`config.mk`:
```
export PLATFORM = ihp-sg13g2
export DESIGN_NAME = load_store_unit
export DESIGN_NICKNAME = d
export VERILOG_FILES = /design/src/rtl/load_store_unit_pkg.sv /design/src/rtl/load_store_unit_lane_align.sv /design/src/rtl/load_store_unit.sv
export SDC_FILE = /design/constraint.sdc
export NUM_CORES = 1
export LEC_CHECK = 0
export ABC_AREA = 0
export ABC_CLOCK_PERIOD_IN_PS = 1200
export BUFFER_PORTS_ARGS = -buffer_cell sg13g2_buf_2
export CORE_MARGIN = 24
export CORE_UTILIZATION = 49
export CTS_CLUSTER_DIAMETER = 120
export DETAILED_ROUTE_END_ITERATION = 8
export PLACE_DENSITY = 0.79
export SLEW_MARGIN = 10
export SYNTH_ARGS = -nofsm -noshare
export SYNTH_HDL_FRONTEND = slang
export SYNTH_SLANG_ARGS = --single-unit
export TNS_END_PERCENT = 100
```
`constraint.sdc`:
```
create_clock -name clk -period 1.2 [get_ports clk]
set_clock_uncertainty 0.05 [all_clocks]
set_input_delay 0.12 -clock clk [delete_from_list [all_inputs] [get_ports clk]]
set_output_delay 0.12 -clock clk [all_outputs]
set_load 0.01 [all_outputs]
```
`src/rtl/load_store_unit_pkg.sv`:
```
// Shared definitions for the load/store unit: access-size codes, FSM state encoding
// and the alignment helper used when LSU_MISALIGN_TRAP_EN is defined.
package load_store_unit_pkg;

  localparam logic [1:0] SIZE_B   = 2'b00;
  localparam logic [1:0] SIZE_H   = 2'b01;
  localparam logic [1:0] SIZE_W   = 2'b10;
  localparam logic [1:0] SIZE_RSV = 2'b11;

  typedef enum logic [2:0] {
    ST_IDLE  = 3'd0,
    ST_LOAD  = 3'd1,
    ST_STORE = 3'd2,
    ST_RMW   = 3'd3,
    ST_RESP  = 3'd4
  } lsu_state_e;

  // True when the low address bits are not a multiple of the access size.
  function automatic logic is_misaligned(input logic [1:0] size, input logic [1:0] addr_lo);
    logic mis;
    case (size)
      SIZE_H:  mis = addr_lo[0];
      SIZE_W:  mis = (addr_lo != 2'b00);
      default: mis = 1'b0;
    endcase
    return mis;
  endfunction

endpackage

```
`src/rtl/load_store_unit_lane_align.sv`:
```
// Combinational lane logic: extracts and extends the addressed byte/halfword of a
// loaded word, and merges store data into the addressed lanes of the old word.
module load_store_unit_lane_align
  import load_store_unit_pkg::*;
(
  input  logic [1:0]  size_i,
  input  logic        signed_i,
  input  logic [1:0]  lane_i,
  input  logic [31:0] rdata_i,
  input  logic [31:0] wdata_i,
  output logic [31:0] load_data_o,
  output logic [31:0] merge_data_o
);

  logic [4:0]  byte_off;
  logic [4:0]  half_off;
  logic [7:0]  byte_sel;
  logic [15:0] half_sel;

  // Halfwords ignore addr[0]; the trap build rejects those requests before they get here.
  assign byte_off = {lane_i, 3'b000};
  assign half_off = {lane_i[1], 4'b0000};

  always_comb begin
    byte_sel     = rdata_i[byte_off +: 8];
    half_sel     = rdata_i[half_off +: 16];
    load_data_o  = 32'h0000_0000;
    merge_data_o = rdata_i;
    case (size_i)
      SIZE_B: begin
        load_data_o                = {{24{signed_i & byte_sel[7]}}, byte_sel};
        merge_data_o[byte_off +: 8] = wdata_i[7:0];
      end
      SIZE_H: begin
        load_data_o                 = {{16{signed_i & half_sel[15]}}, half_sel};
        merge_data_o[half_off +: 16] = wdata_i[15:0];
      end
      SIZE_W: begin
        load_data_o  = rdata_i;
        merge_data_o = wdata_i;
      end
      default: begin
        load_data_o  = 32'h0000_0000;
        merge_data_o = rdata_i;
      end
    endcase
  end

endmodule

```
`src/rtl/load_store_unit.sv`:
```
// Load/store unit between execute and a word-wide DataMemory: one request at a time,
// sub-word stores via read-modify-write. Define LSU_MISALIGN_TRAP_EN to trap misaligned accesses.
module load_store_unit
  import load_store_unit_pkg::*;
#(
  parameter int ADDR_W = 32,
  parameter int DATA_W = 32
) (
  input  logic              clk,
  input  logic              rst,
  input  logic              req_valid,
  output logic              req_ready,
  input  logic              req_we,
  input  logic [1:0]        req_size,
  input  logic              req_signed,
  input  logic [ADDR_W-1:0] req_addr,
  input  logic [DATA_W-1:0] req_wdata,
  output logic              rsp_valid,
  output logic [DATA_W-1:0] rsp_rdata,
  output logic              rsp_err,
  output logic [ADDR_W-1:0] mem_address,
  output logic [DATA_W-1:0] mem_write_data,
  output logic              mem_write_enable,
  input  logic [DATA_W-1:0] mem_read_data
);

  lsu_state_e        state_q;
  logic              req_ready_q;
  logic              rsp_valid_q;
  logic [DATA_W-1:0] rsp_rdata_q;
  logic              rsp_err_q;
  logic [ADDR_W-1:0] addr_q;
  logic [1:0]        size_q;
  logic              signed_q;
  logic [DATA_W-1:0] wdata_q;
  logic [DATA_W-1:0] mem_wdata_q;
  logic              req_err;
  logic [DATA_W-1:0] load_data;
  logic [DATA_W-1:0] merge_data;

  always_comb begin
    req_err = (req_size == SIZE_RSV);
`ifdef LSU_MISALIGN_TRAP_EN
    req_err = req_err | is_misaligned(req_size, req_addr[1:0]);
`endif
  end

  load_store_unit_lane_align u_lane_align (
    .size_i       (size_q),
    .signed_i     (signed_q),
    .lane_i       (addr_q[1:0]),
    .rdata_i      (mem_read_data),
    .wdata_i      (wdata_q),
    .load_data_o  (load_data),
    .merge_data_o (merge_data)
  );

  always_ff @(posedge clk) begin
    if (rst) begin
      state_q     <= ST_IDLE;
      req_ready_q <= 1'b1;
      rsp_valid_q <= 1'b0;
      rsp_rdata_q <= '0;
      rsp_err_q   <= 1'b0;
      addr_q      <= '0;
      size_q      <= SIZE_B;
      signed_q    <= 1'b0;
      wdata_q     <= '0;
      mem_wdata_q <= '0;
    end else begin
      case (state_q)
        ST_IDLE: begin
          if (req_valid && req_ready_q) begin
            addr_q      <= req_addr;
            size_q      <= req_size;
            signed_q    <= req_signed;
            wdata_q     <= req_wdata;
            rsp_rdata_q <= '0;
            req_ready_q <= 1'b0;
            if (req_err) begin
              state_q     <= ST_RESP;
              rsp_valid_q <= 1'b1;
              rsp_err_q   <= 1'b1;
            end else if (!req_we) begin
              state_q <= ST_LOAD;
            end else if (req_size == SIZE_W) begin
              state_q     <= ST_STORE;
              mem_wdata_q <= req_wdata;
            end else begin
              state_q <= ST_RMW;
            end
          end
        end
        ST_LOAD: begin
          rsp_rdata_q <= load_data;
          rsp_valid_q <= 1'b1;
          state_q     <= ST_RESP;
        end
        // The old word is on mem_read_data this cycle; the merged word is written next.
        ST_RMW: begin
          mem_wdata_q <= merge_data;
          state_q     <= ST_STORE;
        end
        ST_STORE: begin
          rsp_valid_q <= 1'b1;
          state_q     <= ST_RESP;
        end
        ST_RESP: begin
          rsp_valid_q <= 1'b0;
          rsp_err_q   <= 1'b0;
          req_ready_q <= 1'b1;
          state_q     <= ST_IDLE;
        end
        default: begin
          rsp_valid_q <= 1'b0;
          rsp_err_q   <= 1'b0;
          req_ready_q <= 1'b1;
          state_q     <= ST_IDLE;
        end
      endcase
    end
  end

  assign req_ready        = req_ready_q;
  assign rsp_valid        = rsp_valid_q;
  assign rsp_rdata        = rsp_rdata_q;
  assign rsp_err          = rsp_err_q;
  assign mem_address      = {2'b00, addr_q[ADDR_W-1:2]};
  assign mem_write_data   = mem_wdata_q;
  // Gating with rst keeps a reset during STORE from landing a write on that edge.
  assign mem_write_enable = (state_q == ST_STORE) && !rst;

endmodule

```
`ihp-sg13g2_excerpts/config.mk`:
```
# Excerpt of ihp-sg13g2/config.mk
# A value set with ?= is a default, which the design's own settings replace.
export DONT_USE_CELLS += \
sg13g2_lgcp_1 \
sg13g2_sighold \
sg13g2_slgcp_1 \
sg13g2_dfrbp_2
export CORE_MARGIN ?= 17.5
export PLACE_DENSITY ?= 0.65
export MIN_ROUTING_LAYER    ?= Metal2
export MAX_ROUTING_LAYER    ?= Metal5
```
`ihp-sg13g2_excerpts/tech.lef`:
```
# Excerpt of ihp-sg13g2/lef/sg13g2_tech.lef
LAYER Metal2
  TYPE ROUTING ;
  DIRECTION VERTICAL ;
  PITCH 0.48 ;
  WIDTH 0.20 ;
END Metal2
LAYER Metal3
  TYPE ROUTING ;
  DIRECTION HORIZONTAL ;
  PITCH 0.42 ;
  WIDTH 0.20 ;
END Metal3
LAYER Metal4
  TYPE ROUTING ;
  DIRECTION VERTICAL ;
  PITCH 0.48 ;
  WIDTH 0.20 ;
END Metal4
LAYER Metal5
  TYPE ROUTING ;
  DIRECTION HORIZONTAL ;
  PITCH 0.42 ;
  WIDTH 0.20 ;
END Metal5
# Excerpt of ihp-sg13g2/lef/sg13g2_stdcell.lef
SITE CoreSite
  CLASS CORE ;
  SIZE 0.48 BY 3.78 ;
END CoreSite
```
`ihp-sg13g2_excerpts/setRC.tcl`:
```
# Excerpt of ihp-sg13g2/setRC.tcl
# Resistance in kohm and capacitance in pF, per um of wire. Final timing uses extracted values instead.
set_layer_rc -layer Metal2 -resistance 2.53519E-03 -capacitance 1.69121E-04
set_layer_rc -layer Metal3 -resistance 1.54329E-03 -capacitance 1.82832E-04
set_layer_rc -layer Metal4 -resistance 6.31424E-04 -capacitance 1.66454E-04
set_layer_rc -layer Metal5 -resistance 6.84051E-04 -capacitance 8.57431E-05
set_wire_rc -signal -resistance 2.07259E-03 -capacitance 1.73072E-04
set_wire_rc -clock -resistance 2.48603E-03 -capacitance 1.44812E-04
```
`ihp-sg13g2_excerpts/cells.lib`:
```
/* An excerpt, not the whole library; the values are those that the flow read. It holds, for a
   selection of cell families, the type with the most instances after synthesis of run 1. Some cells
   of the worst setup path after synthesis of run 1 are included. Delay tables are given for some
   arcs of that path. Further tables are examples, with their first few index points only.
   Everything else is left out. */
/* ihp-sg13g2/lib/sg13g2_stdcell_typ_1p20V_25C.lib */
library (sg13g2_stdcell_typ_1p20V_25C) {
  delay_model : table_lookup;
  capacitive_load_unit (1,pf);
  leakage_power_unit : "1pW";
  time_unit : "1ns";
  voltage_unit : "1V";
  input_threshold_pct_fall : 50;
  input_threshold_pct_rise : 50;
  nom_temperature : 25;
  nom_voltage : 1.2;
  output_threshold_pct_fall : 50;
  output_threshold_pct_rise : 50;
  slew_lower_threshold_pct_fall : 20;
  slew_lower_threshold_pct_rise : 20;
  slew_upper_threshold_pct_fall : 80;
  slew_upper_threshold_pct_rise : 80;
  operating_conditions (sg13g2_stdcell_typ_1p20V_25C) {
    process : 1;
    temperature : 25;
    voltage : 1.2;
  }
  lu_table_template (TIMING_DELAY_7x7ds1) {
    variable_1 : input_net_transition;
    variable_2 : total_output_net_capacitance;
  }
  power_lut_template (passive_POWER_7x1ds1) {
    variable_1 : input_transition_time;
  }
  cell (sg13g2_a21oi_1) {
    area : 9.072;
    cell_leakage_power : 114.477;
    pin (Y) {
      direction : "output";
      function : "!((A1*A2)+B1)";
    }
    pin (A1) {
      direction : "input";
      capacitance : 0.00301392;
    }
    pin (A2) {
      direction : "input";
      capacitance : 0.00304949;
    }
    pin (B1) {
      direction : "input";
      capacitance : 0.00287829;
    }
  }
  cell (sg13g2_buf_1) {
    area : 7.2576;
    cell_leakage_power : 110.317;
    pin (X) {
      direction : "output";
      function : "A";
    }
    pin (A) {
      direction : "input";
      capacitance : 0.00226339;
    }
  }
  cell (sg13g2_buf_8) {
    area : 23.5872;
    pin (X) {
      direction : "output";
      function : "A";
      timing () {
        related_pin : "A";
        timing_sense : positive_unate;
        timing_type : combinational;
        cell_rise (TIMING_DELAY_7x7ds1) {
          index_1 ("0.0186, 0.0966, 0.174, 0.3294, 0.6408, 1.263, 2.5074");
          index_2 ("0.001, 0.1872, 0.312, 0.5184, 0.864, 1.44, 2.4");
          values ( \
            "0.0558704, 0.128711, 0.172578, 0.244419, 0.365035, 0.565099, 0.898737", \
            "0.0936785, 0.167695, 0.211413, 0.283443, 0.403843, 0.604508, 0.938082", \
            "0.118276, 0.194256, 0.23788, 0.309986, 0.430223, 0.630608, 0.964049", \
            "0.153844, 0.234287, 0.277558, 0.348997, 0.468887, 0.668695, 1.00243", \
            "0.202884, 0.292883, 0.335451, 0.406911, 0.526009, 0.725633, 1.05896", \
            "0.269509, 0.377137, 0.419155, 0.489546, 0.608051, 0.806617, 1.13888", \
            "0.359444, 0.487487, 0.536873, 0.606497, 0.725066, 0.923544, 1.25452" \
          );
        }
      }
    }
    pin (A) {
      direction : "input";
      capacitance : 0.00856578;
    }
  }
  cell (sg13g2_dfrbpq_1) {
    area : 48.9888;
    cell_leakage_power : 510.516;
    pin (Q) {
      direction : "output";
      function : "IQ";
      timing () {
        related_pin : "CLK";
        timing_sense : non_unate;
        timing_type : rising_edge;
        cell_fall (TIMING_DELAY_7x7ds1) {
          index_1 ("0.0186, 0.0966, 0.174, 0.3294, 0.6408, 1.263, 2.5074");
          index_2 ("0.001, 0.0234, 0.039, 0.0648, 0.108, 0.18, 0.3");
          values ( \
            "0.154285, 0.209118, 0.243731, 0.300859, 0.396453, 0.555453, 0.820278", \
            "0.191894, 0.246853, 0.281603, 0.338701, 0.434144, 0.593605, 0.857955", \
            "0.217177, 0.272107, 0.306819, 0.363899, 0.459339, 0.618299, 0.883161", \
            "0.253708, 0.308658, 0.343414, 0.400468, 0.495945, 0.654813, 0.919667", \
            "0.304544, 0.359502, 0.394272, 0.451322, 0.546755, 0.705678, 0.97054", \
            "0.373717, 0.428682, 0.463415, 0.520528, 0.615938, 0.774976, 1.03977", \
            "0.460282, 0.51517, 0.549932, 0.607023, 0.702482, 0.861511, 1.12629" \
          );
        }
      }
    }
    pin (CLK) {
      direction : "input";
      capacitance : 0.00276968;
      internal_power () {
        rise_power (passive_POWER_7x1ds1) {
          index_1 ("0.0186, 0.0966, 0.174");
          values ( \
            "0.0110468, 0.0106605, 0.0106869" \
          );
        }
      }
    }
    pin (D) {
      direction : "input";
      capacitance : 0.00141962;
    }
    pin (RESET_B) {
      direction : "input";
      capacitance : 0.00508666;
    }
    ff (IQ,IQN) {
      clear : "RESET_B'";
      clocked_on : "CLK";
      next_state : "D";
    }
  }
  cell (sg13g2_nand2_1) {
    area : 7.2576;
    cell_leakage_power : 81.2456;
    pin (Y) {
      direction : "output";
      function : "!(A*B)";
    }
    pin (A) {
      direction : "input";
      capacitance : 0.00288593;
    }
    pin (B) {
      direction : "input";
      capacitance : 0.00297812;
    }
  }
  cell (sg13g2_o21ai_1) {
    area : 9.072;
    cell_leakage_power : 126.64;
    pin (Y) {
      direction : "output";
      function : "!((A1+A2)*B1)";
      timing () {
        related_pin : "A2";
        timing_sense : negative_unate;
        timing_type : combinational;
        cell_rise (TIMING_DELAY_7x7ds1) {
          index_1 ("0.0186, 0.0966, 0.174, 0.3294, 0.6408, 1.263, 2.5074");
          index_2 ("0.001, 0.0234, 0.039, 0.0648, 0.108, 0.18, 0.3");
          values ( \
            "0.0584838, 0.216364, 0.323736, 0.501108, 0.797254, 1.29094, 2.11355", \
            "0.0878974, 0.251992, 0.359716, 0.537206, 0.834034, 1.32767, 2.1505", \
            "0.108542, 0.286795, 0.394957, 0.572486, 0.869307, 1.3633, 2.186", \
            "0.138326, 0.351492, 0.466028, 0.646014, 0.942668, 1.43697, 2.25916", \
            "0.182284, 0.454787, 0.590403, 0.787454, 1.09313, 1.58775, 2.4096", \
            "0.246029, 0.602823, 0.773941, 1.01491, 1.36082, 1.8818, 2.7062", \
            "0.341258, 0.812032, 1.03885, 1.34698, 1.78162, 2.39048, 3.28783" \
          );
        }
      }
    }
    pin (A1) {
      direction : "input";
      capacitance : 0.00337155;
    }
    pin (A2) {
      direction : "input";
      capacitance : 0.0033406;
    }
    pin (B1) {
      direction : "input";
      capacitance : 0.00320963;
    }
  }
}
```
# ---- After elaboration in Yosys (flattened, before gate mapping)
# Cells that the tools add are included.
dict set report word_totals {
  reg_bits 137
  in_bits 103
  out_inout_bits 100
  word_cells 71
}
dict set report classes {
  add_sub_neg 2
  n_eq_ne 12
  n_shift 6
  n_mux 22
  bitwise_logic 4
  n_reduce_logical 15
}
# operator n
set op_table {}
lappend op_table {{case mux 32 bit (3 select lines)} 2}
lappend op_table {{2-to-1 mux 32 bit} 5}
lappend op_table {{case mux 32 bit (2 select lines)} 2}
lappend op_table {{bitwise mux 32 bit} 2}
lappend op_table {{variable shift 16 x 7 -> 32 bit, first input constant} 1}
lappend op_table {{variable shift 8 x 7 -> 32 bit, first input constant} 1}
lappend op_table {{variable part select 16 x 7 -> 32 bit} 1}
lappend op_table {{variable part select 32 x 6 -> 16 bit} 1}
lappend op_table {{variable part select 32 x 6 -> 8 bit} 1}
lappend op_table {{variable part select 8 x 7 -> 32 bit} 1}
lappend op_table {{negator 5 -> 7 bit} 2}
lappend op_table {{!= test 2 bit, second input constant} 5}
lappend op_table {{case mux 3 bit (3 select lines)} 1}
lappend op_table {{equality test 2 bit, second input constant} 3}
lappend op_table {{equality test 3 x 2 -> 1 bit, second input constant} 2}
lappend op_table {{2-to-1 mux 3 bit} 2}
lappend op_table {{AND reduction 2 bit} 3}
lappend op_table {{AND reduction 3 bit} 2}
lappend op_table {{AND reduction 5 bit} 1}
lappend op_table {{2-to-1 mux 1 bit} 4}
lappend op_table {{case mux 1 bit (2 select lines)} 2}
lappend op_table {{nonzero test 2 bit} 2}
lappend op_table {{equality test 3 x 1 -> 1 bit, second input constant} 1}
lappend op_table {{zero test 3 bit} 1}
lappend op_table {{10 further kinds} 13}

# ---- Longest topological paths before layout
# Gate-level depths: netlist of run 1.
dict set report depth {
  depth_word 6
  depth_mapped 9
  ltp_nobuf 5
}

# ---- Modules after synthesis
# A second synthesis of run 1 with hierarchy kept.
dict set report hier_totals {
  hier_cells 936
  hier_area_um2 14912.6
}
# mod n_inst cells_per_inst area_each_um2 seq_area_each_um2
set modules_own_cells {}
lappend modules_own_cells {load_store_unit 1 691 12419.6 6711.5}
lappend modules_own_cells {load_store_unit_lane_align 1 245 2493.0 0.0}

# ---- Least setup slack after synthesis of run 1
# No wires, ideal clock.
dict set report synth_path {
  kind {register -> register}
  startpoint {register state_q[0]}
  endpoint {register mem_wdata_q[10], in the netlist mem_write_data[10]}
  setup_time_ns 0.127
  t_arrival_ns 1.024
  t_required_ns 1.023
  setup_slack_ns -0.002
  path_stages_with_launch 10
  n_path_buf 4
  synth_period_minus_slack_ns 1.202
  cell_sequence {dfrbpq_1 -> buf_16 -> or2_1 -> buf_4 -> o21ai_1 -> and2_1 -> buf_8 -> buf_8 -> o21ai_1 -> o21ai_1}
}
dict set report synth_via {
  elab_chain_cells 3
  word_cells_on_any_way 9
  cone_classes {5 x eq/ne; 1 x mux; 3 x reduce/logical}
}
# element line
set synth_rtl {}
lappend synth_rtl {{from (decl)} load_store_unit.sv:27} ;# lsu_state_e state_q;
lappend synth_rtl {{from (signal assigned)} load_store_unit.sv:60} ;# state_q <= ST_IDLE;
lappend synth_rtl {{from (signal assigned)} load_store_unit.sv:81} ;# state_q <= ST_RESP;
lappend synth_rtl {{from (signal assigned)} load_store_unit.sv:85} ;# state_q <= ST_LOAD;
lappend synth_rtl {{equality test 3 x 2 -> 1 bit or zero test 3 bit (tied branches)} load_store_unit.sv:71} ;# case (state_q)
lappend synth_rtl {{nonzero test 2 bit (no source line) or != test 2 bit (tied branches)} -}
lappend synth_rtl {{AND reduction 5 bit (no source line)} -}
lappend synth_rtl {{to (signal assigned)} load_store_unit.sv:88} ;# mem_wdata_q <= req_wdata;
lappend synth_rtl {{to (signal assigned)} load_store_unit.sv:101} ;# mem_wdata_q <= merge_data;
lappend synth_rtl {{to (decl)} load_store_unit.sv:36} ;# logic [DATA_W-1:0] mem_wdata_q;
# Several ways; a longest one is shown, not always the timed one.
# A chain may end at the register's enable or synchronous reset.

# ---- Final worst setup path of run 1
dict set report layout_path {
  startpoint {register state_q[0]}
  endpoint {register mem_wdata_q[22], in the netlist mem_write_data[22]}
}
# The elaborated chain is that of the path after synthesis.

# ---- Use of the excerpt's cells after synthesis of run 1
# cell n area_um2
set synth_cell_usage {}
lappend synth_cell_usage {nand2_1 200 1451.5}
lappend synth_cell_usage {dfrbpq_1 137 6711.5}
lappend synth_cell_usage {a21oi_1 104 943.5}
lappend synth_cell_usage {o21ai_1 62 562.5}
lappend synth_cell_usage {buf_1 53 384.7}
lappend synth_cell_usage {buf_8 12 283.0}
lappend synth_cell_usage {{other types (24)} 249 2864.0}
lappend synth_cell_usage {total 817 13200.7}

# ---- Slew, load and delay along the worst setup path after synthesis of run 1
# No wires, ideal clock.
dict set report synth_path_start {
  kind {register -> register}
  launch_clock_arrival_ns 0.0000
}
# cell arc edge_in_out in_slew_ns fanout output_load_pF arc_delay_ns out_arrival_ns
set synth_path_arcs {}
lappend synth_path_arcs {dfrbpq_1 {CLK to Q} {rise to fall} 0.0000 1 0.0168 0.1839 0.1839}
lappend synth_path_arcs {buf_16 {A to X} {fall to fall} 0.0597 7 0.0254 0.0870 0.2709}
lappend synth_path_arcs {or2_1 {A to X} {fall to fall} 0.0222 1 0.0036 0.1014 0.3723}
lappend synth_path_arcs {buf_4 {A to X} {fall to fall} 0.0304 4 0.0123 0.0760 0.4483}
lappend synth_path_arcs {o21ai_1 {A1 to Y} {fall to rise} 0.0250 3 0.0140 0.1603 0.6086}
lappend synth_path_arcs {and2_1 {A to X} {rise to rise} 0.1741 1 0.0087 0.1439 0.7525}
lappend synth_path_arcs {buf_8 {A to X} {rise to rise} 0.0530 7 0.0285 0.0834 0.8359}
lappend synth_path_arcs {buf_8 {A to X} {rise to rise} 0.0292 10 0.0330 0.0735 0.9094}
lappend synth_path_arcs {o21ai_1 {B1 to Y} {rise to fall} 0.0303 1 0.0032 0.0430 0.9524}
lappend synth_path_arcs {o21ai_1 {A2 to Y} {fall to rise} 0.0461 1 0.0014 0.0718 1.0242}
dict set report synth_path_end {
  t_arrival_ns 1.0242
  t_required_ns 1.0227
  setup_slack_ns -0.0015
}

==> results.md, run 1 <==
- Delay of the slowest critical-path stage: ~0.20 ns
- Worst skew pair latency: about 0.37 ns
- Final Cycle Share: 104.5%
- Cells after synthesis: ~820
- Hold Path Class: in2reg
- Dpl cells: approximately 1200
- Most frequent cells in the layout: buf_2 (235), nand2_1 (187), tiehi (137)
- Clock buffer depth: 3
- Crit path DAT: around 1.5 ns
- Core Rows: 42
- Vias in the first global route: approximately 7600
- Failing checks: max-fanout violations, negative setup slack
- ANT nets after route: 0
- Pin count of the biggest net entering global routing: 17
- Port Buf Inserts: 200
- DR WL/cell: around 30 um
- Endpoints failing setup: 11
- Vias per Instance: 5.832
- Initial Util: slightly above 50%
- Area added between synthesis and finish: 48.45%
- Area of the core: between 0.02 and 0.03 mm2
- F_max: 0.7974 GHz
- Slowest CP cell: dfrbpq_2
- Initial antenna violation count: 0
- Die W: 212.1 um
- CTS Buf Count: around 50
- Io pins: 203
- Commonest non-fill, non-tap cell in the layout: buf_2
- Core Util, Final: between 70% and 80%
- Total power draw: 14310 uW
- DP HPWL: 28.55 mm
- Min-delay src: mem_read_data[4]
- CP Max Fanout: 8
- CTS root buffer: buf_8
- Final Critical Period: 1.254 ns
- FILL cells: around 1100
- Post-Syn Area: 0.01320 mm2
- Pre-antenna DRT Iters: 5
- Slew Viols, Final: 0
- Yosys Warn Count: 1
- Final non-filler cell total: 1335
- RSZ-0062 raised after global routing: yes
- Tot GR Track Use: between 10 and 15%
- Total grt overflow: 0
- Sequential-to-total area share from yosys stat: 50.84%
- Share of layout cells above drive strength 1: 27.49%
- Clock Sinks: between 100 and 150
- Pwr per Cell Area: 730.4 mW/mm2
- Synth unique cells: 30
- CTS tree: done
- Worst slew pin tran: about 0.23 ns
- Worst-path cell chain: or2_1 -> o21ai_1 -> nand2_2 -> buf_8 -> a221oi_1 -> a21o_1
- Design area: slightly below 0.02 mm2
- DRC viols: 0
- DRT iter0 DRCs: just under 600
- Final setup margin: -0.05402 ns
- Pins over their fanout limit: 1
- Max VDD drop: approximately 0.033 V
- GP Congestion: about 0.57
- H-tree lvl count: 5
- Die area: approximately 0.045 mm2
- Seq cells post-synth: about 140
- Inserted Diodes: 0
- Critical Path Start Type: flop
- Setup TNS after final layout: -0.2033 ns
- Final hold vios: 0
- DP Area: 0.01611 mm2
- WP data required: roughly 1.4 ns
- Max-cap violations: 0
- Die Ht: 212.1 um
- Slew headroom: roughly nine tenths
- NumNets Final: roughly 1400
- Crit end category: flop
- Mean post-synth cell area: 16.16 um2
- Critical path class: reg2reg
- Via count: ~7800
- Final wirelength: around 39 mm
- First-pass GRT wire length: around 57 mm
- N_taps: 0
- Status: finished with violations
- Reg2reg start: state_q[0]$_SDFFE_PP0P_
- Worst-path clk slew: 0.03 ns
- P_leak: a little under 0.6 uW
- Crit path launch: state_q[0]$_SDFFE_PP0P_
synthesized netlist by cell type, drive strengths merged:
master  count  area (um2)
and3        1       12.70
nor2b       8       72.58
buf       105        1110
tielo       1       7.258
nand3       2       18.14
nand2     203        1484
a22oi      24       260.4
inv        20       108.9
nor4        2       32.66
dfrbpq    137        6711
a21o       41       520.7
mux2       19       344.7
a21oi     106       972.5
nand2b     11       99.79
tiehi       1       7.258
a221oi     40       580.6
nor3        4       43.55
o21ai      62       562.5
nand3b      2       25.40
and2        7       63.50
nor2       16       116.1
or2         5       45.36
state kept, by name (all words and copies together), names as in the netlist:
signal,cells
size_q,2
mem_write_data,32
rsp_valid,1
signed_q,1
rsp_err,1
state_q,3
req_ready,1
addr_q,32
wdata_q,32
rsp_rdata,32
power by group:
group / switching (uW) / internal [uW]
clock network: 1680 / 3970
logic: 1000 / 908
registers: 152 / 6600
total: 2840 / 11500
cell type report:
| class | instances | area, um2 | share of cell area [%] |
|---|---|---|---|
| Clock buffer | 49 | 1504 | 7.675 |
| Clock inverter | 9 | 48.99 | 0.2500 |
| Inverter | 20 | 108.9 | 0.5555 |
| Multi-Input combinational cell | 553 | 5356 | 27.33 |
| Sequential cell | 137 | 6724 | 34.31 |
| Tie cell | 139 | 1009 | 5.148 |
| Timing Repair Buffer | 428 | 4846 | 24.73 |
cell families after synthesis:
group           synth area share, %
buf+inv                       9.236
other cells                  0.1100
compound gates                21.94
flops                         50.84
mux                           2.612
simple gates                  15.26
critical path: cells and delay by family, from the launching register on:
kind / cells / cell delay, ns
AO/OA/AOI/OAI: 3 / 0.48
AND/OR/NAND/NOR: 2 / 0.29
flip-flops: 1 / 0.20
buffers and inverters: 1 / 0.12
path summary, 6_finish.rpt:
kind	end	slack (ns)	cells after the start
max reg2reg	mem_write_data[22]$_SDFFE_PP0P_	-0.05	6
max	mem_write_data[22]$_SDFFE_PP0P_	-0.05	6
min	rsp_rdata[4]$_SDFFE_PP0P_	0.01	4
min reg2reg	rsp_rdata[28]$_SDFFE_PP0P_	0.23	2
routing by layer:
metal / routed length [um] / part of all wire, % / track usage [%]
Metal5: 20 / 0.051 / 0
Metal3: 16740 / 43 / 17.12
Metal2: 20120 / 52 / 28.72
Metal4: 2048 / 5.3 / 0.3021
through the flow:
stage	worst slack [ns]	hold WS (ns)
after floorplan	0.006408	0.1758
after global placement	-0.05456	0.2233
after detailed placement	-0.1517	0.2276
after CTS	-0.008572	0.0003802
after global routing	-0.09431	0.003385
final	-0.05402	0.01319
repair_timing:
| action | CTS | global route |
|---|---|---|
| gates resized for setup | 19 | 56 |
| pin swaps | 7 | 21 |
| hold endpoints to repair | 116 | 0 |
| cloned | 0 | 0 |
| setup buffers | 9 | 14 |
| endpoints found under the setup margin | 80 | 115 |
| hold buffers | 86 | 0 |
Power figures use the tool's default switching activity.
==> run 2: changes to the inputs <==
Settings changed: TNS_END_PERCENT 100 to 5.
==> run 2 against run 1 <==
  * The run still ends with max-fanout violations, negative setup slack unresolved
  * Sequential power barely moved
  * Combinational power fell by 2%
  * Sequential cell count did not move
  * Largest cell class unchanged
==> results.md, run 2 (synthesis gave the netlist of run 1 again) <==
- Tot GR Track Use: 11.20% (-0.013 points)
- CP Max Fanout: 8 (unchanged)
- Worst slew pin tran: 0.2320 ns (+0.006547 ns)
- Pin count of the biggest net entering global routing: 17 (unchanged)
- Clock Sinks: 137 (unchanged)
- Slew headroom: 90.75% (-0.26 points)
- Worst skew pair latency: 0.37 ns (about the same)
- Io pins: 203 (unchanged)
- N_taps: 0 (unchanged)
- Cell count of the worst reg-to-reg path: 6 (unchanged)
- First-pass GRT wire length: 56.67 mm (-0.27%)
- Most frequent cells in the layout: buf_2 (230), nand2_1 (197), tiehi (137)
- Crit path DAT: 1.47 ns (+0.02 ns)
- Via count: 7758 (-0.36%)
- Area of the core: 0.02599 mm2 (unchanged)
- FILL cells: 1089 (+2.4%)
- RSZ-0062 raised after global routing: yes
- Hold Path Class: in2reg
- Hold slack final: 0.01965 ns (+0.006464 ns)
- Flop-to-flop setup slack: -0.07 ns (-0.02 ns)
- Reg2reg start: state_q[1]$_SDFFE_PP0P_
- Max VDD drop: 0.03295 V (-0.81%)
- Share of layout cells above drive strength 1: 26.59% (-0.90 points)
- Min-delay src: mem_read_data[6]
- Final setup margin: -0.06916 ns (-0.01514 ns)
- Pre-antenna DRT Iters: 4 (-1)
- Pwr per Cell Area: 731.7 mW/mm2 (+0.17%)
- Critical path class: reg2reg
- Slew Viols, Final: 0 (unchanged)
- Initial antenna violation count: 0 (unchanged)
- NumNets Final: 1431 (unchanged)
- Die area: 0.04500 mm2 (unchanged)
- Clock buffer depth: 3 (unchanged)
- Pins over their fanout limit: 1 (unchanged)
- Inserted Diodes: 0 (unchanged)
- Vias per Instance: 5.811 (-0.36%)
- Total grt overflow: 0 (unchanged)
- Final hold vios: 0 (unchanged)
- CTS Buf Count: 49 (unchanged)
- Hold Path Sink: rsp_rdata[6]$_SDFFE_PP0P_
- Failing checks: max-fanout violations, negative setup slack
- WP data required: 1.40 ns (about the same)
- Worst R2R End: mem_write_data[22]$_SDFFE_PP0P_
- Max-cap violations: 0 (unchanged)
- Final Cycle Share: 105.8% (+1.3 points)
- Status: finished with violations
- DRC viols: 0 (unchanged)
- GP Congestion: 0.5662 (unchanged)
- ANT nets after route: 0 (unchanged)
- H-tree lvl count: 5 (unchanged)
- CTS root buffer: buf_8
- DR WL/cell: 28.98 um (-0.62%)
- Worst-path clk slew: 0.03 ns (about the same)
- Commonest non-fill, non-tap cell in the layout: buf_2
- Crit end category: flop
- Worst slack, placed: -0.1517 ns (unchanged)
- DRT iter0 DRCs: 635 (+10%)
- Die Ht: 212.1 um (unchanged)
- Die W: 212.1 um (unchanged)
- Final wirelength: 38.68 mm (-0.62%)
- Area added between synthesis and finish: 47.80%
- Endpoints failing setup: 22 (+11)
- Initial Util: 50.80% (unchanged)
- Hold Path Stages: 4 (unchanged)
- DP HPWL: 28.55 mm (unchanged)
- CTS tree: done
- Port Buf Inserts: 200 (unchanged)
- Core Rows: 42 (unchanged)
- F_max: 0.7879 GHz (-1.2%)
- Vias in the first global route: 7578 (-0.93%)
- Final Critical Period: 1.269 ns (+0.01514 ns)
- P_leak: 0.5775 uW (-0.21%)
- Critical Path Start Type: flop
[run 2: per-stage QoR]
| step | setup TNS [ns] | cell area [um2] | util [%] | instances | total power [uW] |
|---|---|---|---|---|---|
| 2_1_floorplan | 0 | 14200 | - | 954 | 7716 |
| 3_3_place_gp | -0.3500 | 16100 | 61.97 | 1168 | 8301 |
| 3_5_place_dp | -2.933 | 16110 | 62.00 | 1169 | 8336 |
| 4_1_cts | -0.07731 | 19160 | 73.75 | 1315 | 14170 |
| 5_1_grt | -2.051 | 19510 | 75.09 | 1335 | 14710 |
| 6_report | -0.4682 | 19510 | 75.09 | 1335 | 14280 |
[run 2: layer usage]
metal   part of all wire, %  vias to the layer above  routed length, um  GRT usage [%]
Metal1                    -                     3789                  -              -
Metal2                   51                     3586              19760          28.78
Metal3                   43                      376              16570          17.02
Metal4                  6.0                        7               2319         0.3119
Metal5                0.078                        -                 30              0
[run 2: repair_timing]
item | 4_1_cts | 5_1_grt
resized for setup | 22 | 40
pin swaps | 6 | 19
hold endpoints to repair | 116 | 0
hold buffers | 86 | 0
endpoints found under the setup margin | 80 | 114
setup buffers | 2 | 20
[run 2: critical path, stage by stage, from the launching register on]
cell and delay [ns]:
dfrbpq_2 0.20, or2_1 0.14, o21ai_1 0.19, nand2_2 0.15, buf_8 0.12, a221oi_1 0.16
a21o_1 0.14
[run 2: how the worst max path moves through the flow]
stage | endpoint | slack [ns] | cells after the start | from
2_1_floorplan | mem_write_data[10]$_SDFFE_PP0P_ | 0.006 | 9 | state_q[0]$_SDFFE_PP0P_
3_3_place_gp | mem_write_data[27]$_SDFFE_PP0P_ | -0.05 | 6 | size_q[0]$_SDFFE_PP0P_
3_5_place_dp | mem_write_data[15]$_SDFFE_PP0P_ | -0.15 | 7 | state_q[0]$_SDFFE_PP0P_
4_1_cts | mem_write_data[22]$_SDFFE_PP0P_ | -0.04 | 6 | state_q[0]$_SDFFE_PP0P_
5_1_grt | mem_write_data[22]$_SDFFE_PP0P_ | -0.09 | 6 | state_q[1]$_SDFFE_PP0P_
6_report | mem_write_data[22]$_SDFFE_PP0P_ | -0.07 | 6 | state_q[1]$_SDFFE_PP0P_
[run 2: area by class of cell]
class                   count  area [um2]  area share [%]
multi-input cells         553        5329           27.31
clock inverters             9       48.99          0.2511
inverters                  20       108.9          0.5579
clock buffers              49        1504           7.709
flip-flops and latches    137        6722           34.45
repair buffers            428        4790           24.55
tie cells                 139        1009           5.170
[run 2: power by group]
group | switching [uW] | internal, uW
logic | 987 | 887
clock network | 1680 | 3970
registers | 154 | 6600
==> run 3: changes to the inputs <==
Settings changed: RECOVER_POWER set to 100.
==> run 3 against run 2 <==
  * Critical endpoint unchanged
  * Largest cell class unchanged
  * The run still ends with max-fanout violations, negative setup slack unresolved
  * Highest routed layer unchanged
  * Clock-buffer cell count unchanged
  * Sequential share of layout area about the same
  * Combinational power about the same
==> results.md, run 3 (synthesis gave the netlist of run 1 again) <==
- Vias per Instance: 5.819 (+0.13%)
- Endpoints failing setup: 21 (-4.5%)
- Slew Viols, Final: 0 (unchanged)
- Pins over their fanout limit: 1 (unchanged)
- Clock Sinks: 137 (unchanged)
- Top Usage Layer GRT: Metal2
- Worst-path clk slew: 0.02 ns (about the same)
- Initial Util: 50.80% (unchanged)
- Worst slew pin tran: 0.2330 ns (+0.001009 ns)
- CTS tree: done
- CTS root buffer: buf_8
- DRT iter0 DRCs: 641 (+0.94%)
- NumNets Final: 1431 (unchanged)
- Status: finished with violations
- Failing checks: max-fanout violations, negative setup slack
- Core Util, Final: 75.03% (about the same)
- Metal2 Use GR: 28.78% (unchanged)
- DP HPWL: 28.55 mm (unchanged)
- Area of the core: 0.02599 mm2 (unchanged)
- Net load switching power: 2831 uW (+0.23%)
- Critical Path Start Type: flop
- Commonest non-fill, non-tap cell in the layout: buf_2
- FILL cells: 1091 (+0.18%)
- Die Ht: 212.1 um (unchanged)
- GP Congestion: 0.5662 (unchanged)
- Worst skew pair latency: 0.37 ns (about the same)
- First-pass GRT wire length: 56.67 mm (unchanged)
- Switching share of total power: 19.82% (+0.039 points)
- Area added between synthesis and finish: 47.69% (about the same)
- Max VDD drop: 0.03299 V (+0.12%)
- WP data required: 1.40 ns (about the same)
- Pin count of the biggest net entering global routing: 17 (unchanged)
- Final setup margin: -0.07640 ns (-0.007244 ns)
- Tot GR Track Use: 11.20% (unchanged)
- Pre-antenna DRT Iters: 5 (+1)
- Share of layout cells above drive strength 1: 25.99% (-0.60 points)
- Final Cycle Share: 106.4% (+0.60 points)
- Sequential cell area: 0.006722 mm2 (unchanged)
- Die area: 0.04500 mm2 (unchanged)
- Combinational share of power: 13.1% (about the same)
- Crit end category: flop
- Crit path DAT: 1.47 ns (about the same)
- Total power draw: 14280 uW (about the same)
- Multi-input gate area: 0.005329 mm2 (unchanged)
- Via count: 7768 (+0.13%)
- CP Max Fanout: 8 (unchanged)
- DRC viols: 0 (unchanged)
- Hold Path Class: in2reg
- CTS Buf Count: 49 (unchanged)
- DR WL/cell: 28.91 um (-0.21%)
- F_max: 0.7835 GHz (-0.57%)
- Seq pwr share: 47.3% (about the same)
- Final hold vios: 0 (unchanged)
- P_leak: 0.5772 uW (about the same)
- Io pins: 203 (unchanged)
- Final wirelength: 38.60 mm (-0.21%)
- Final Critical Period: 1.276 ns (+0.007244 ns)
- N_taps: 0 (unchanged)
- Total grt overflow: 0 (unchanged)
- ANT nets after route: 0 (unchanged)
- Clock share of power: 39.6% (about the same)
- Slew headroom: 90.71% (about the same)
- Port Buf Inserts: 200 (unchanged)
- GRT Metal4 Usage: 0.3119% (unchanged)
- Max-cap violations: 0 (unchanged)
- H-tree lvl count: 5 (unchanged)
- Core Rows: 42 (unchanged)
- Clock buffer depth: 3 (unchanged)
- Grt Metal3 use: 17.02% (unchanged)
- Die W: 212.1 um (unchanged)
- Most frequent cells in the layout: buf_2 (222), nand2_1 (197), tiehi (137)
- Initial antenna violation count: 0 (unchanged)
- Critical path class: reg2reg
- Internal power: 11450 uW (about the same)
- Inserted Diodes: 0 (unchanged)
- RSZ-0062 raised after global routing: yes
- Vias in the first global route: 7578 (unchanged)
- Pwr per Cell Area: 732.5 mW/mm2 (+0.10%)
[run 3: cell count changes in the layout (fill, tap and decap cells not counted)]
cell and change:
buf_2 -8, buf_1 +8
[run 3: power by group through the flow]
stage | logic (uW) | registers (uW) | clock network, uW
finish | 1870 | 6750 | 5660
global route | 2030 | 6770 | 5910
CTS | 1750 | 6740 | 5670
detailed placement | 1550 | 6780 | 0
global placement | 1530 | 6770 | 0
floorplan | 980 | 6740 | 0
[run 3: what timing repair did]
item,CTS,global route
pin swaps,6,19
hold endpoints to repair,116,0
resized for setup,22,40
setup endpoints to repair,80,114
hold buffers,86,0
setup buffers,2,20
[run 3: area by class of cell]
cell class / count / share of cell area [%]
clock buffer: 49 / 7.715
clock inverter: 9 / 0.2513
inverter: 20 / 0.5583
multi-input combinational: 553 / 27.33
sequential: 137 / 34.48
tie: 139 / 5.174
timing repair buffer: 428 / 24.49
[run 3: worst paths after layout]
kind	start	slack, ns	end	cells past startpoint
hold / removal	mem_read_data[2]	0.02	rsp_rdata[2]$_SDFFE_PP0P_	4
setup reg to reg	state_q[1]$_SDFFE_PP0P_	-0.08	mem_write_data[22]$_SDFFE_PP0P_	6
setup / recovery	state_q[1]$_SDFFE_PP0P_	-0.08	mem_write_data[22]$_SDFFE_PP0P_	6
hold reg to reg	rsp_rdata[28]$_SDFFE_PP0P_	0.23	rsp_rdata[28]$_SDFFE_PP0P_	2
[run 3: per-layer routing]
layer   part of all wire, %  wire length (um)
Metal5                0.091                35
Metal4                  6.4              2487
Metal3                   43             16580
Metal2                   51             19500
[run 3: worst max-delay path, stage by stage, from the launching register on]
cell,delay (ns)
dfrbpq_2,0.20
or2_1,0.14
o21ai_1,0.18
nand2_2,0.16
buf_8,0.12
a221oi_1,0.16
a21o_1,0.14
[run 3: metrics by stage]
stage | area (um2) | setup TNS (ns) | hold slack [ns] | setup slack (ns) | cells
after global routing | 19500 | -2.051 | 0.003385 | -0.09142 | 1335
after floorplan | 14200 | 0 | 0.1758 | 0.006408 | 954
final | 19500 | -0.4507 | 0.01518 | -0.07640 | 1335
after global placement | 16100 | -0.3500 | 0.2233 | -0.05456 | 1168
after CTS | 19160 | -0.07731 | 0.0003802 | -0.04256 | 1315
after detailed placement | 16110 | -2.933 | 0.2276 | -0.1517 | 1169
